### config.mk
export PLATFORM = asap7
export DESIGN_NAME = reset_sequencer_flat
export DESIGN_NICKNAME = d
export VERILOG_FILES = /design/src/rtl/clkrst_pkg.sv /design/src/rtl/reset_sequencer_if.sv /design/src/rtl/bit_synchronizer.sv /design/src/rtl/reset_sequencer.sv /design/src/flat_wrapper.sv
export SDC_FILE = /design/constraint.sdc
export NUM_CORES = 1
export LEC_CHECK = 0
export BUFFER_PORTS_ARGS = -buffer_cell BUFx3_ASAP7_75t_R
export CORE_ASPECT_RATIO = 1.4
export CORE_MARGIN = 1
export CORE_UTILIZATION = 45
export CORNER = TC
export DETAILED_ROUTE_END_ITERATION = 12
export PLACE_DENSITY = 0.74
export SLEW_MARGIN = 30
export SYNTH_ARGS = -nofsm -noshare
export SYNTH_HDL_FRONTEND = slang
export SYNTH_SLANG_ARGS = --single-unit
### constraint.sdc
# times in ps, capacitances in fF
create_clock -name iClk -period 620 [get_ports iClk]
set_input_delay 186 -clock iClk [delete_from_list [all_inputs] [get_ports iClk]]
set_output_delay 186 -clock iClk [all_outputs]
set_load 10 [all_outputs]
### src/rtl/clkrst_pkg.sv
// Shared types and constants for the reset sequencer.
package clkrst_pkg;

    // Sequencing states; the encoding is visible on oState.
    typedef enum logic [1:0] {
        WAIT_LOCK = 2'd0,
        HOLD      = 2'd1,
        RUN       = 2'd2,
        DRAIN     = 2'd3
    } rstseq_state_t;

    // Cycles spent in DRAIN before returning to WAIT_LOCK.
    localparam int DrainCycles = 2;

endpackage

### src/rtl/reset_sequencer_if.sv
// Handshake bundle between the reset sequencer and its consumer.
// The sequencer is the slave; the consumer drives lock/soft-reset requests.
interface reset_sequencer_if;
    logic       iLocked;
    logic       iSoftRst;
    logic       oNRst;
    logic       oClkEn;
    logic       oReady;
    logic [1:0] oState;

    modport master (
        output iLocked,
        output iSoftRst,
        input  oNRst,
        input  oClkEn,
        input  oReady,
        input  oState
    );

    modport slave (
        input  iLocked,
        input  iSoftRst,
        output oNRst,
        output oClkEn,
        output oReady,
        output oState
    );
endinterface

### src/rtl/bit_synchronizer.sv
// Multi-flop synchronizer for a single asynchronous bit, cleared by iRst.
module bit_synchronizer #(
    parameter int Stages = 2
) (
    input  logic iClk,
    input  logic iRst,
    input  logic iD,
    output logic oQ
);

    logic [Stages-1:0] sync_q;
    logic [Stages-1:0] sync_d;

    // Each stage takes the previous stage's value; stage 0 takes the raw input.
    generate
        for (genvar gi = 0; gi < Stages; gi++) begin : g_stage
            if (gi == 0) begin : g_first
                assign sync_d[gi] = iD;
            end else begin : g_rest
                assign sync_d[gi] = sync_q[gi-1];
            end
        end
    endgenerate

    // Shift chain; asynchronously cleared so lock is never seen during reset.
    always_ff @(posedge iClk or posedge iRst) begin
        if (iRst) begin
            sync_q <= '0;
        end else begin
            sync_q <= sync_d;
        end
    end

    assign oQ = sync_q[Stages-1];

endmodule

### src/rtl/reset_sequencer.sv
// Reset sequencer: waits for a synchronized clock-lock flag, holds the
// downstream active-low reset for a fixed count, then releases it and
// generates a divided clock-enable tick. Lock loss or a soft-reset request
// while running drains back into reset for a fixed number of cycles.
module reset_sequencer
    import clkrst_pkg::*;
#(
    parameter int SyncStages = 2,
    parameter int HoldCycles = 16,
    parameter int ClkDiv     = 4
) (
    input  logic                iClk,
    input  logic                iRst,
    reset_sequencer_if.slave    seq_if
);

    localparam int CntW = $clog2(HoldCycles + 1);
    localparam int DivW = $clog2(ClkDiv + 1);

    localparam logic [CntW-1:0] HoldLast  = CntW'(HoldCycles - 1);
    localparam logic [CntW-1:0] DrainLast = CntW'(DrainCycles - 1);
    localparam logic [DivW-1:0] DivLast   = DivW'(ClkDiv - 1);

    rstseq_state_t   state_q, state_d;
    logic [CntW-1:0] cnt_q, cnt_d;
    logic [DivW-1:0] div_q, div_d;
    logic            nrst_q, nrst_d;
    logic            clken_q, clken_d;
    logic            ready_q, ready_d;
    logic            lock_s;

    bit_synchronizer #(
        .Stages (SyncStages)
    ) u_lock_sync (
        .iClk (iClk),
        .iRst (iRst),
        .iD   (seq_if.iLocked),
        .oQ   (lock_s)
    );

    // Next-state and next-output decode; outputs are computed for the
    // destination state so they change on the same edge as the state.
    always_comb begin
        state_d = state_q;
        cnt_d   = cnt_q;
        div_d   = div_q;
        nrst_d  = 1'b0;
        clken_d = 1'b0;
        ready_d = 1'b0;
        case (state_q)
            WAIT_LOCK: begin
                if (lock_s) begin
                    state_d = HOLD;
                    cnt_d   = '0;
                end
            end
            HOLD: begin
                if (!lock_s) begin
                    state_d = WAIT_LOCK;
                    cnt_d   = '0;
                end else if (seq_if.iSoftRst) begin
                    cnt_d = '0;
                end else if (cnt_q == HoldLast) begin
                    state_d = RUN;
                    cnt_d   = '0;
                    div_d   = '0;
                    nrst_d  = 1'b1;
                    ready_d = 1'b1;
                end else begin
                    cnt_d = cnt_q + CntW'(1);
                end
            end
            RUN: begin
                if (!lock_s || seq_if.iSoftRst) begin
                    state_d = DRAIN;
                    cnt_d   = '0;
                    div_d   = '0;
                end else begin
                    nrst_d  = 1'b1;
                    ready_d = 1'b1;
                    if (div_q == DivLast) begin
                        div_d   = '0;
                        clken_d = 1'b1;
                    end else begin
                        div_d = div_q + DivW'(1);
                    end
                end
            end
            DRAIN: begin
                if (cnt_q == DrainLast) begin
                    state_d = WAIT_LOCK;
                    cnt_d   = '0;
                end else begin
                    cnt_d = cnt_q + CntW'(1);
                end
            end
            default: begin
                state_d = WAIT_LOCK;
                cnt_d   = '0;
                div_d   = '0;
            end
        endcase
    end

    // State, counters and registered outputs; iRst forces everything idle at once.
    always_ff @(posedge iClk or posedge iRst) begin
        if (iRst) begin
            state_q <= WAIT_LOCK;
            cnt_q   <= '0;
            div_q   <= '0;
            nrst_q  <= 1'b0;
            clken_q <= 1'b0;
            ready_q <= 1'b0;
        end else begin
            state_q <= state_d;
            cnt_q   <= cnt_d;
            div_q   <= div_d;
            nrst_q  <= nrst_d;
            clken_q <= clken_d;
            ready_q <= ready_d;
        end
    end

    assign seq_if.oNRst  = nrst_q;
    assign seq_if.oClkEn = clken_q;
    assign seq_if.oReady = ready_q;
    assign seq_if.oState = state_q;

endmodule

### src/flat_wrapper.sv
// flat-port wrapper written by rule: the top's interface ports become plain ports
module reset_sequencer_flat import clkrst_pkg::*;
#(
    parameter int SyncStages = 2,
    parameter int HoldCycles = 16,
    parameter int ClkDiv     = 4
)
  (iClk, iRst, seq_if_iLocked, seq_if_iSoftRst, seq_if_oNRst, seq_if_oClkEn, seq_if_oReady, seq_if_oState);
  reset_sequencer_if seq_if_i ();
  input  logic iClk;
  input  logic iRst;
  input wire logic [$bits(seq_if_i.iLocked)-1:0] seq_if_iLocked;
  input wire logic [$bits(seq_if_i.iSoftRst)-1:0] seq_if_iSoftRst;
  output wire logic [$bits(seq_if_i.oNRst)-1:0] seq_if_oNRst;
  output wire logic [$bits(seq_if_i.oClkEn)-1:0] seq_if_oClkEn;
  output wire logic [$bits(seq_if_i.oReady)-1:0] seq_if_oReady;
  output wire logic [$bits(seq_if_i.oState)-1:0] seq_if_oState;
  assign seq_if_i.iLocked = seq_if_iLocked;
  assign seq_if_i.iSoftRst = seq_if_iSoftRst;
  assign seq_if_oNRst = seq_if_i.oNRst;
  assign seq_if_oClkEn = seq_if_i.oClkEn;
  assign seq_if_oReady = seq_if_i.oReady;
  assign seq_if_oState = seq_if_i.oState;
  reset_sequencer #(.SyncStages(SyncStages), .HoldCycles(HoldCycles), .ClkDiv(ClkDiv)) u_core (.iClk(iClk), .iRst(iRst), .seq_if(seq_if_i));
endmodule
======== After elaboration in Yosys (flattened, before gate mapping) ========
Index checks and enable logic that the tools add are counted.
word-level totals
  register bits after elaboration ......... 14
  latch bits .............................. 0
  RAM bits ................................ 0
  memory bits (read-only) ................. 0
  input bits .............................. 4
  output and inout port bits .............. 5
  logic and storage cells ................. 57
  memories ................................ 0
operators by class
  $add $sub $neg .......................... 2
  $mul .................................... 0
  div/mod/pow operators ................... 0
  magnitude comparators ................... 0
  eq/ne operators ......................... 14
  shift operators ......................... 0
  multiplexer cells ....................... 28
  bitwise logic cells ..................... 0
  reduce and logical (&&, ||, !) cells .... 7
operator list
  operator             count
  $mux 5               6
  $pmux 5 s4           1
  $mux 3               5
  $mux 2               6
  $pmux 2 s4           1
  $mux 1               7
  $ne 2x1->1 const B   3
  $ne 2x2->1 const B   3
  $pmux 3 s2           1
  $add 5x1->5 const B  1
  $eq 5x1->1 const B   1
  $eq 5x4->1 const B   1
  $reduce_and 5->1     1
  $eq 2x2->1 const B   2
  $reduce_and 4->1     1
  $add 3x1->3 const B  1
  $eq 3x2->1 const B   1
  $ne 3x2->1 const B   1
  $ne 3x3->1 const B   1
  $eq 2x1->1 const B   1
  $logic_not 2->1      1
  $pmux 1 s2           1
  $reduce_and 2->1     1
  $reduce_bool 2->1    1
  2 further kinds      2

======== Longest topological paths before layout ========
Gate-level depths: netlist (run 1).
  depth after elaboration ................. 5
  mapped depth ............................ 5

======== By module ========
A second synthesis (run 1) with hierarchy kept.
unflattened totals
  cells, all modules ...................... 79
  area, all modules ....................... 11.314 sq um
modules (own cells, without submodules)
  module            times used  cells an instance  area an instance (sq um)
  reset_sequencer   1           73                 10.293
  bit_synchronizer  1           6                  1.021

======== Worst setup path after synthesis (run 1) ========
No wires, ideal clock.
  path kind ............................... register to output
  start point ............................. register u_core.seq_if.oNRst (netlist name)
  end point ............................... output seq_if_oReady
  arrival ................................. 156.0 ps
  required time ........................... 434.0 ps
  slack ................................... 278.0 ps
  cell stages (with the launch flop) ...... 3
  path buffers ............................ 1
  cell sequence ........................... DFFASRHQNx1 INVx1 BUFx2
RTL lines
  element    line                RTL
  to (decl)  flat_wrapper.sv:16  output wire logic [$bits(seq_if_i.oReady)-1:0] seq_if_oReady;

======== Final worst setup path (run 1) ========
  start point ............................. register u_core.state_q[0], in the netlist u_core.seq_if.oState[0]
  end point ............................... output seq_if_oState[0]
RTL lines
  element                 line                    RTL
  from (decl)             reset_sequencer.sv:24   rstseq_state_t state_q, state_d;
  from (signal assigned)  reset_sequencer.sv:115  state_q <= state_d;
  to (decl)               flat_wrapper.sv:17      output wire logic [$bits(seq_if_i.oState)-1:0] seq_if_oState;
No word-level cell between the ends.

==> results of run 1 <==
==> cells in the mapped netlist, types with 3 or more instances <==
master        n
DFFASRHQNx1  14
INVx1        14
AND3x1        4
NAND2x1       4
AND2x2        3
AND4x1        3
AO21x1        3
AO32x1        3
NOR2x1        3
OR2x2         3
OR4x1         3
==> worst max-delay path by stage <==
stage	from	to	slack [ps]	cells after the start
floorplan	u_core.seq_if.oNRst	seq_if_oReady	278	2
global placement	u_core.seq_if.oState[0]	seq_if_oState[0]	278	2
detailed placement	u_core.seq_if.oState[0]	seq_if_oState[0]	276	2
CTS	u_core.seq_if.oState[0]	seq_if_oState[0]	224	2
global route	u_core.seq_if.oState[0]	seq_if_oState[0]	217	2
finish	u_core.seq_if.oState[0]	seq_if_oState[0]	223	2
==> registers in the layout, indices dropped and copies added, names as in the netlist <==
| register | flops |
|---|---|
| u_core.seq_if.oState | 2 |
| u_core.u_lock_sync.sync_q | 2 |
| u_core.div_q | 3 |
| u_core.seq_if.oClkEn | 1 |
| u_core.cnt_q | 5 |
| u_core.seq_if.oNRst | 1 |
==> cell families (layout without fill, tap and decap cells) <==
family | Yosys count | in the layout | synth area share [%]
xor+xnor | 2 | 2 | 2.96
buf+inv | 18 | 27 | 8.34
flops | 14 | 14 | 49.0
compound gates | 17 | 17 | 18.0
simple gates | 25 | 25 | 21.3
other cells | 1 | 14 | 0.404
==> stage by stage <==
stage          hold slack (ps)  util (%)  worst slack (ps)  total power (W)  std cells
5_1_grt                   49.9      58.0               217        0.0000415        141
2_1_floorplan             46.6         -               278        0.0000210         90
4_1_cts                   48.5      58.0               224        0.0000404        141
6_report                  48.0      58.0               223        0.0000402        141
3_5_place_dp              49.5      56.3               276        0.0000220        137
3_3_place_gp              49.5      56.3               278        0.0000220        137
==> routing by layer <==
| metal | GRT usage [%] | share of wire [%] |
|---|---|---|
| M2 | 9.25 | 34 |
| M4 | 1.38 | 4.5 |
| M6 | 0 | 0 |
| M5 | 3.92 | 6.3 |
| M7 | 0 | 0 |
| M3 | 10.8 | 55 |
==> power by group through the flow <==
stage	combinational (W)	clock (W)	sequential (W)
floorplan	0.00000371	0	0.0000173
global placement	0.00000432	0	0.0000176
detailed placement	0.00000435	0	0.0000176
CTS	0.00000437	0.0000189	0.0000171
global route	0.00000459	0.0000197	0.0000172
finish	0.00000436	0.0000187	0.0000171
==> cell type report <==
cell class,instances,area [um2]
multi-input cells,44,4.58
well taps,42,1.22
tie cells,14,0.612
flip-flops and latches,14,5.31
inverters,15,0.671
fillers,128,9.78
clock buffers,4,0.394
repair buffers,8,0.700
==> worst max-delay path: cells and delay by family (launching register included) <==
family   cells  cell delay, ps
flops        1              91
buf+inv      2              75
==> layout by cell type (no fill, tap or decap), types with 2 or more instances in the layout <==
master       instances
AND3x1               4
NAND2x1              4
BUFx3                8
AND4x1               3
INVx1               14
XOR2x2               2
DFFASRHQNx1         14
OR4x1                3
AO21x1               3
AO32x1               3
OR2x2                3
AND2x2               3
NOR2x1               3
TIEHIx1             14
AO221x1              2
OA21x2               2
AO22x1               2
OAI21x1              2
OA211x2              2
BUFx2                3
==> impl_metrics.yaml, run 1 <==
grt:
  grt_pass1_wl_um: 294
  grt_usage_pct: 5.16
  grt_start_max_net_pins: 15
  grt_overflow: 0
  grt_pass1_vias: 696
critical_path:
  cpMaxStageDelayCell: "DFFASRHQNx1"
  rr_startpoint: "u_core.cnt_q[2]"
  worstPathMaxFanout: 10
  r2r_slack_ps: 361
  cp.arrival_ps: 211
  critPathKind: "flop to primary output"
  slowest_delay_ps: 91
  required_ps: 434
  r2r_cells: 4
  crit_path_end_kind: "primary output"
  crit_path_start_kind: "flop"
  crit_chain: "INVx1 > BUFx3"
  r2r_end: "u_core.div_q[2]"
die:
  die_w_um: 6.15
  rows: 21
  coreArea_um2: 23.3
  die-height_um: 7.80
  dieArea_um2: 48.0
  start_util_pct: 46.6
  ios: 9
sta:
  max_freq_mhz: 2520
  report.final.slew_viol_count: 0
  maxSlewHeadroom_pct: 63.9
  tightest_slew_ps: 116
  period_share_pct: 64.0
  timing.setup.tns_ps: 0
  finClkSkew_ps: 3.54
  hold_viol_final: 0
  rsz0062_at_grt: "false"
  finalSetupViolations: 0
  min_period_ps: 397
synth:
  ys_ff_latch: 14
  ys_seq_area_share_pct: 49.0
  synth_top_area_share_pct: 49.0
  synthFlopType: "DFFASRHQNx1"
  synth_area_leader_cell: "DFFASRHQNx1"
  synth.area.top_cells: "DFFASRHQNx1 (49%), INVx1 (5.7%), AND3x1 (3.2%)"
  ys_warn_count: 1
  syn-instance-count: 77
  netlist_area_um2: 10.8
  synth_cell_types: 24
  synthArstFlopShare_pct: 100
  syn_avg_cell_area_um2: 0.141
min_path:
  worstHoldEndpoint: "u_core.u_lock_sync.sync_q[1]"
  hold_depth: 1
  hp-class: "flop to flop"
  min_from: "u_core.u_lock_sync.sync_q[0]"
drt:
  drc_errors: 0
  wirelength_um: 176
  wl_m4_um: 8
  via_per_inst: 5.35
  drtIter0Drc: 18
  wl_per_cell_um: 1.25
  wl_m2_um: 59
  dr_wl_m3_um: 97
  ant_nets: 0
  num_vias: 755
  drt-pass1-iter-count: 2
pwr:
  p_leak_nw: 8.90
  p_sw_share_pct: 29.5
  p_per_area_nw_per_um2: 2980
  combPwrFrac_pct: 10.9
  seq_power_share_pct: 42.6
  switchingPower_w: 0.0000119
  ir_drop_mv: 0.889
  power.internal_w: 0.0000283
  clkPwrFrac_pct: 46.6
cts:
  insertion_delay_ps: 43
  cts_setup_buffers: 0
  root_buffer: "BUFx2"
  htreeDepth: 1
  clock_path_buffers: 2
  cts_hold_buf: 0
  cts_tree: "built"
  cts_buffers: 3
  cts.sinks: 14
  clk_pin_slew_ps: 25
  cts_resized: 0
cells_and_area:
  fin_nets: 104
  n_antenna_cell: 0
  final_area_um2: 13.5
  drive_gt1_share_pct: 25.3
  syn_to_final_growth_pct: 24.5
placed_design:
  hpwl_um: 141
  gp_congestion: 0.463
  place_area_um2: 13.1
  port-buffer-count: 8
run_status:
  status: "complete, no violations"
run:
  cap_violations: 0
(Power assumes the default switching activity.)
==> inputs of run 2 (changes only) <==
--- a/config.mk
+++ b/config.mk
@@ -5,13 +5,14 @@
 export SDC_FILE = /design/constraint.sdc
 export NUM_CORES = 1
 export LEC_CHECK = 0
+export ABC_AREA = 1
 export BUFFER_PORTS_ARGS = -buffer_cell BUFx3_ASAP7_75t_R
 export CORE_ASPECT_RATIO = 1.4
 export CORE_MARGIN = 1
 export CORE_UTILIZATION = 45
 export CORNER = TC
 export DETAILED_ROUTE_END_ITERATION = 12
-export PLACE_DENSITY = 0.74
+export PLACE_DENSITY = 0.75
 export SLEW_MARGIN = 30
 export SYNTH_ARGS = -nofsm -noshare
 export SYNTH_HDL_FRONTEND = slang
==> constraint.sdc (replaced) <==
# times in ps, capacitances in fF
create_clock -name iClk -period 320 [get_ports iClk]
set_input_delay 96 -clock iClk [delete_from_list [all_inputs] [get_ports iClk]]
set_output_delay 96 -clock iClk [all_outputs]
set_load 10 [all_outputs]
==> run 2 against run 1 <==
Against the previous run: combinational power increased to 27 times the previous value; largest cell class is now multi-input combinational cells; synthesized cell count increased by 16%; clock power increased by 94%; critical path depth unchanged.
==> impl_metrics.yaml, run 2 <==
run_status:
  status: "complete, no violations"
synth:
  yosysMostFrequentCell: "DFFASRHQNx1"
  synthFlopType: "DFFASRHQNx1"
  synth_area_leader_cell: "DFFASRHQNx1"
  ys_warn_count: 1
  synth_common_cells: "DFFASRHQNx1 (14), INVx1 (11), NOR2x1 (8), NAND2x1 (7), OAI21x1 (7)"
  synth_top_area_share_pct: 40.4
  synthArstFlopShare_pct: 100
  synth.area.top_cells: "DFFASRHQNx1 (40%), OAI21x1 (6.2%), NOR2x1 (5.3%)"
  netlist_area_um2: 13.1
  syn-instance-count: 89
  synth_cell_types: 27
  ys_ff_latch: 14
  ys_seq_area_share_pct: 40.4
  syn_avg_cell_area_um2: 0.147
grt:
  grt_util_m4_pct: 1.54
  grt.m3_usage_pct: 10.1
  grt_overflow: 0
  grt_busiest_layer: "M3"
  grt_start_max_net_pins: 15
  m2_usage_pct: 8.66
  grt_pass1_wl_um: 322
  grt_usage_pct: 4.72
  grt_pass1_vias: 761
cts:
  htreeDepth: 1
  clk_pin_slew_ps: 25
  cts.sinks: 14
  root_buffer: "BUFx2"
  cts_resized: 0
  cts_buffers: 3
  insertion_delay_ps: 42
  cts_hold_buf: 0
  cts_tree: "built"
  cts_setup_buffers: 0
  clock_path_buffers: 2
critical_path:
  crit_path_start_kind: "flop"
  required_ps: 224
  critPathKind: "flop to primary output"
  worstPathMaxFanout: 5
  crit_path_end_kind: "primary output"
  cp.arrival_ps: 195
pwr:
  p_total_w: 0.000225
  p_per_area_nw_per_um2: 14600
  p_leak_nw: 9.71
  seq_power_share_pct: 32.0
  switchingPower_w: 0.000111
  ir_drop_mv: 3.80
  p_sw_share_pct: 49.3
  power.internal_w: 0.000114
  clkPwrFrac_pct: 16.1
  combPwrFrac_pct: 51.9
sta:
  report.final.slew_viol_count: 0
  max_freq_mhz: 3430
  min_period_ps: 291
  hold_viol_final: 0
  period_share_pct: 91.1
  finClkSkew_ps: 2.90
  tightest_slew_ps: 116
  finalSetupViolations: 0
  rsz0062_at_grt: "false"
  maxSlewHeadroom_pct: 63.9
  timing.setup.tns_ps: 0
die:
  coreArea_um2: 28.2
  die_w_um: 6.56
  rows: 23
  die-height_um: 8.39
  dieArea_um2: 55.1
  start_util_pct: 46.6
  ios: 9
run:
  cap_violations: 0
cells_and_area:
  fin_nets: 114
  postLayoutCoreUtil_pct: 54.8
  n_antenna_cell: 0
  syn_to_final_growth_pct: 17.7
  drive_gt1_share_pct: 24.8
  largest_reg_flops: 5
  reg_top3: "u_core.cnt_q (5), u_core.div_q (3)"
  top_register: "u_core.cnt_q"
  mostFrequentLayoutCells: "DFFASRHQNx1 (14), TIEHIx1 (14), INVx1 (11), NOR2x1 (8), BUFx3 (8)"
  nFillCells: 163
placed_design:
  gp_congestion: 0.492
  hpwl_um: 149
  port-buffer-count: 8
drt:
  drtIter0Drc: 22
  ant_nets: 0
  drt-pass1-iter-count: 2
  drc_errors: 0
  wl_per_cell_um: 1.13
  num_vias: 733
  via_per_inst: 4.73
  wirelength_um: 175
min_path:
  hp-class: "flop to flop"
## run 2: cell types whose count changed after synthesis, moves of 4 or more
cell and delta:
NOR2x1 +5, OAI22x1 +4, NAND3x1 +4, OAI21x1 +5
## run 2: kinds of logic (layout without fill, tap and decap cells)
family          after synthesis  after routing  share of synthesized area, %
simple gates                 32             32                          27.3
flops                        14             14                          40.4
xor+xnor                      3              3                          3.67
buf+inv                      19             26                          10.7
other cells                   1             14                         0.333
compound gates               20             20                          17.6
## run 2: power by group through the flow
stage,combinational [W],clock (W),sequential [W]
detailed placement,0.000118,0,0.0000733
global placement,0.000117,0,0.0000729
floorplan,0.000129,0,0.0000632
global route,0.000122,0.0000383,0.0000729
finish,0.000117,0.0000362,0.0000718
CTS,0.000118,0.0000372,0.0000720
## run 2: through the flow
stage	setup slack, ps	hold WS, ps	instance area [um2]	cells
2_1_floorplan	68.0	46.6	13.7	102
3_3_place_gp	52.3	48.4	15.0	151
3_5_place_dp	50.0	48.7	15.0	151
4_1_cts	27.0	47.8	15.4	155
5_1_grt	21.1	47.7	15.4	155
6_report	28.6	47.6	15.4	155
## run 2: final cells by class
cell class | instances | area (um2) | share of cell area, %
tie cells | 14 | 0.612 | 3.97
multi-input cells | 55 | 6.37 | 41.3
clock buffers | 4 | 0.394 | 2.55
repair buffers | 8 | 0.700 | 4.53
flip-flops and latches | 14 | 5.31 | 34.4
well taps | 46 | 1.34 | 8.69
inverters | 14 | 0.714 | 4.63
## run 2: path summary, 6_finish.rpt
kind                                         startpoint                      endpoint  slack (ps)  depth (start not counted)
max in group asynchronous                          iRst       u_core.seq_if.oState[1]         220                          2
setup / recovery                u_core.seq_if.oState[0]              seq_if_oState[0]          29                          2
setup reg to reg                        u_core.cnt_q[3]               u_core.cnt_q[2]          66                          6
min in group asynchronous                          iRst           u_core.seq_if.oNRst          75                          2
hold reg to reg            u_core.u_lock_sync.sync_q[0]  u_core.u_lock_sync.sync_q[1]          48                          1
hold / removal             u_core.u_lock_sync.sync_q[0]  u_core.u_lock_sync.sync_q[1]          48                          1
## run 2: critical path, stage by stage, from the launching register on
cell and delay, ps:
DFFASRHQNx1 92, INVx3 25, BUFx3 35
## run 2: layer usage
metal	share of wire, %	wire, um
M6	0	0
M5	4.0	7
M7	0	0
M4	5.1	9
M3	57	99
M2	33	58
==> inputs of run 3 (changes only) <==
--- a/config.mk
+++ b/config.mk
@@ -7,7 +7,6 @@
 export LEC_CHECK = 0
 export ABC_AREA = 1
 export BUFFER_PORTS_ARGS = -buffer_cell BUFx3_ASAP7_75t_R
-export CORE_ASPECT_RATIO = 1.4
 export CORE_MARGIN = 1
 export CORE_UTILIZATION = 45
 export CORNER = TC
==> run 3 against run 2 <==
Against the previous run: global-route usage up 0.13 points; critical endpoint unchanged; flip-flop and latch count is the same; highest routed layer unchanged; largest power group unchanged; count of clock-buffer cells in the layout did not move; sequential power barely moved; via count up 1.8%; clock skew barely moved; critical path type unchanged; largest cell class unchanged; combinational power about the same.
==> impl_metrics.yaml, run 3 (synthesis gave the netlist of run 2 again) <==
drt:
  num_vias: 746
  wl_m4_um: 15
  top_layer_used: "M5"
  wirelength_um: 176
  drc_errors: 0
  dr_wl_m3_um: 78
  wl_m2_um: 78
  via_per_inst: 5.07
  wl_per_cell_um: 1.20
  drtIter0Drc: 14
  ant_nets: 0
  drt-pass1-iter-count: 2
run:
  cap_violations: 0
critical_path:
  required_ps: 224
  crit_path_end_kind: "primary output"
  crit_path_start_kind: "flop"
  worstPathMaxFanout: 5
  slowest_delay_ps: 91
  crit_chain: "INVx3 > BUFx3"
  critPathKind: "flop to primary output"
  cpMaxStageDelayCell: "DFFASRHQNx1"
  cp.arrival_ps: 196
cells_and_area:
  mostFrequentLayoutCells: "DFFASRHQNx1 (14), TIEHIx1 (14), INVx1 (11), NOR2x1 (8), BUFx3 (8)"
  syn_to_final_growth_pct: 15.9
  final_cells: 147
  top_register: "u_core.cnt_q"
  fin_nets: 114
  drive_gt1_share_pct: 24.8
  reg_top3: "u_core.cnt_q (5), u_core.div_q (3)"
  postLayoutCoreUtil_pct: 55.4
  largest_reg_flops: 5
  n_antenna_cell: 0
cts:
  cts_buffers: 3
  htreeDepth: 1
  cts_hold_buf: 0
  clk_pin_slew_ps: 26
  cts_tree: "built"
  insertion_delay_ps: 42
  cts_resized: 0
  clock_path_buffers: 2
  root_buffer: "BUFx2"
  cts_setup_buffers: 0
  cts.sinks: 14
die:
  coreArea_um2: 27.4
  dieArea_um2: 54.8
  ios: 9
  die_w_um: 7.40
  die-height_um: 7.40
  rows: 19
  start_util_pct: 47.8
run_status:
  status: "complete, no violations"
sta:
  finClkSkew_ps: 2.92
  rsz0062_at_grt: "false"
  max_freq_mhz: 3430
  timing.setup.tns_ps: 0
  maxSlewHeadroom_pct: 62.9
  min_period_ps: 292
  tightest_slew_ps: 119
  hold_viol_final: 0
  period_share_pct: 91.2
  finalSetupViolations: 0
  report.final.slew_viol_count: 0
placed_design:
  hpwl_um: 145
  placed_cells_incl_taps: 143
  gp_congestion: 0.482
  port-buffer-count: 8
pwr:
  ir_drop_mv: 6.49
  p_leak_nw: 9.71
  p_per_area_nw_per_um2: 14800
grt:
  grt_pass1_wl_um: 318
  grt_usage_pct: 4.85
  grt_start_max_net_pins: 15
  grt_pass1_vias: 747
  grt_overflow: 0
min_path:
  hp-class: "flop to flop"
run 3: cell counts in the layout (fill, tap and decap cells not counted):
Identical to the previous run, type by type.
run 3: worst paths after layout:
check                      slack, ps                      endpoint                         start  cells past startpoint
hold / removal                    46  u_core.u_lock_sync.sync_q[1]  u_core.u_lock_sync.sync_q[0]                      1
hold reg to reg                   46  u_core.u_lock_sync.sync_q[1]  u_core.u_lock_sync.sync_q[0]                      1
setup / recovery                  28              seq_if_oState[0]       u_core.seq_if.oState[0]                      2
min in group asynchronous         76               u_core.cnt_q[1]                          iRst                      2
setup reg to reg                  68               u_core.cnt_q[2]               u_core.cnt_q[3]                      6
max in group asynchronous        220       u_core.seq_if.oState[0]                          iRst                      2
run 3: worst max-delay path: cells and delay by family, from the launching register on:
kind	cells	cell delay (ps)
flops	1	91
buf+inv	2	61
run 3: stage by stage:
stage          area [um2]  setup WS [ps]  total power [W]  hold slack (ps)
2_1_floorplan        13.7           68.0         0.000192             46.6
3_3_place_gp         14.8           51.5         0.000190             48.8
3_5_place_dp         14.8           49.1         0.000191             47.3
4_1_cts              15.2           25.4         0.000228             47.1
5_1_grt              15.2           19.8         0.000235             47.1
6_report             15.2           28.2         0.000225             46.3
run 3: routing by layer:
layer  vias up  GRT usage, %
M3          18          8.70
M2         416          11.0
M5           0          1.96
M1         306             -
M4           6          2.39
M6           0             0
M7           -             0
run 3: where the power goes:
group	switching, W	leakage, nW	total [W]	internal [W]
logic	0.0000748	7.12	0.000117	0.0000417
registers	0.0000197	2.14	0.0000719	0.0000523
clock network	0.0000165	0.443	0.0000366	0.0000200
run 3: final cells by class:
cell class	instances	area (um2)
multi-input cells	55	6.37
flip-flops and latches	14	5.31
repair buffers	8	0.700
fillers	160	12.2
tie cells	14	0.612
clock buffers	4	0.394
well taps	38	1.11
inverters	14	0.714
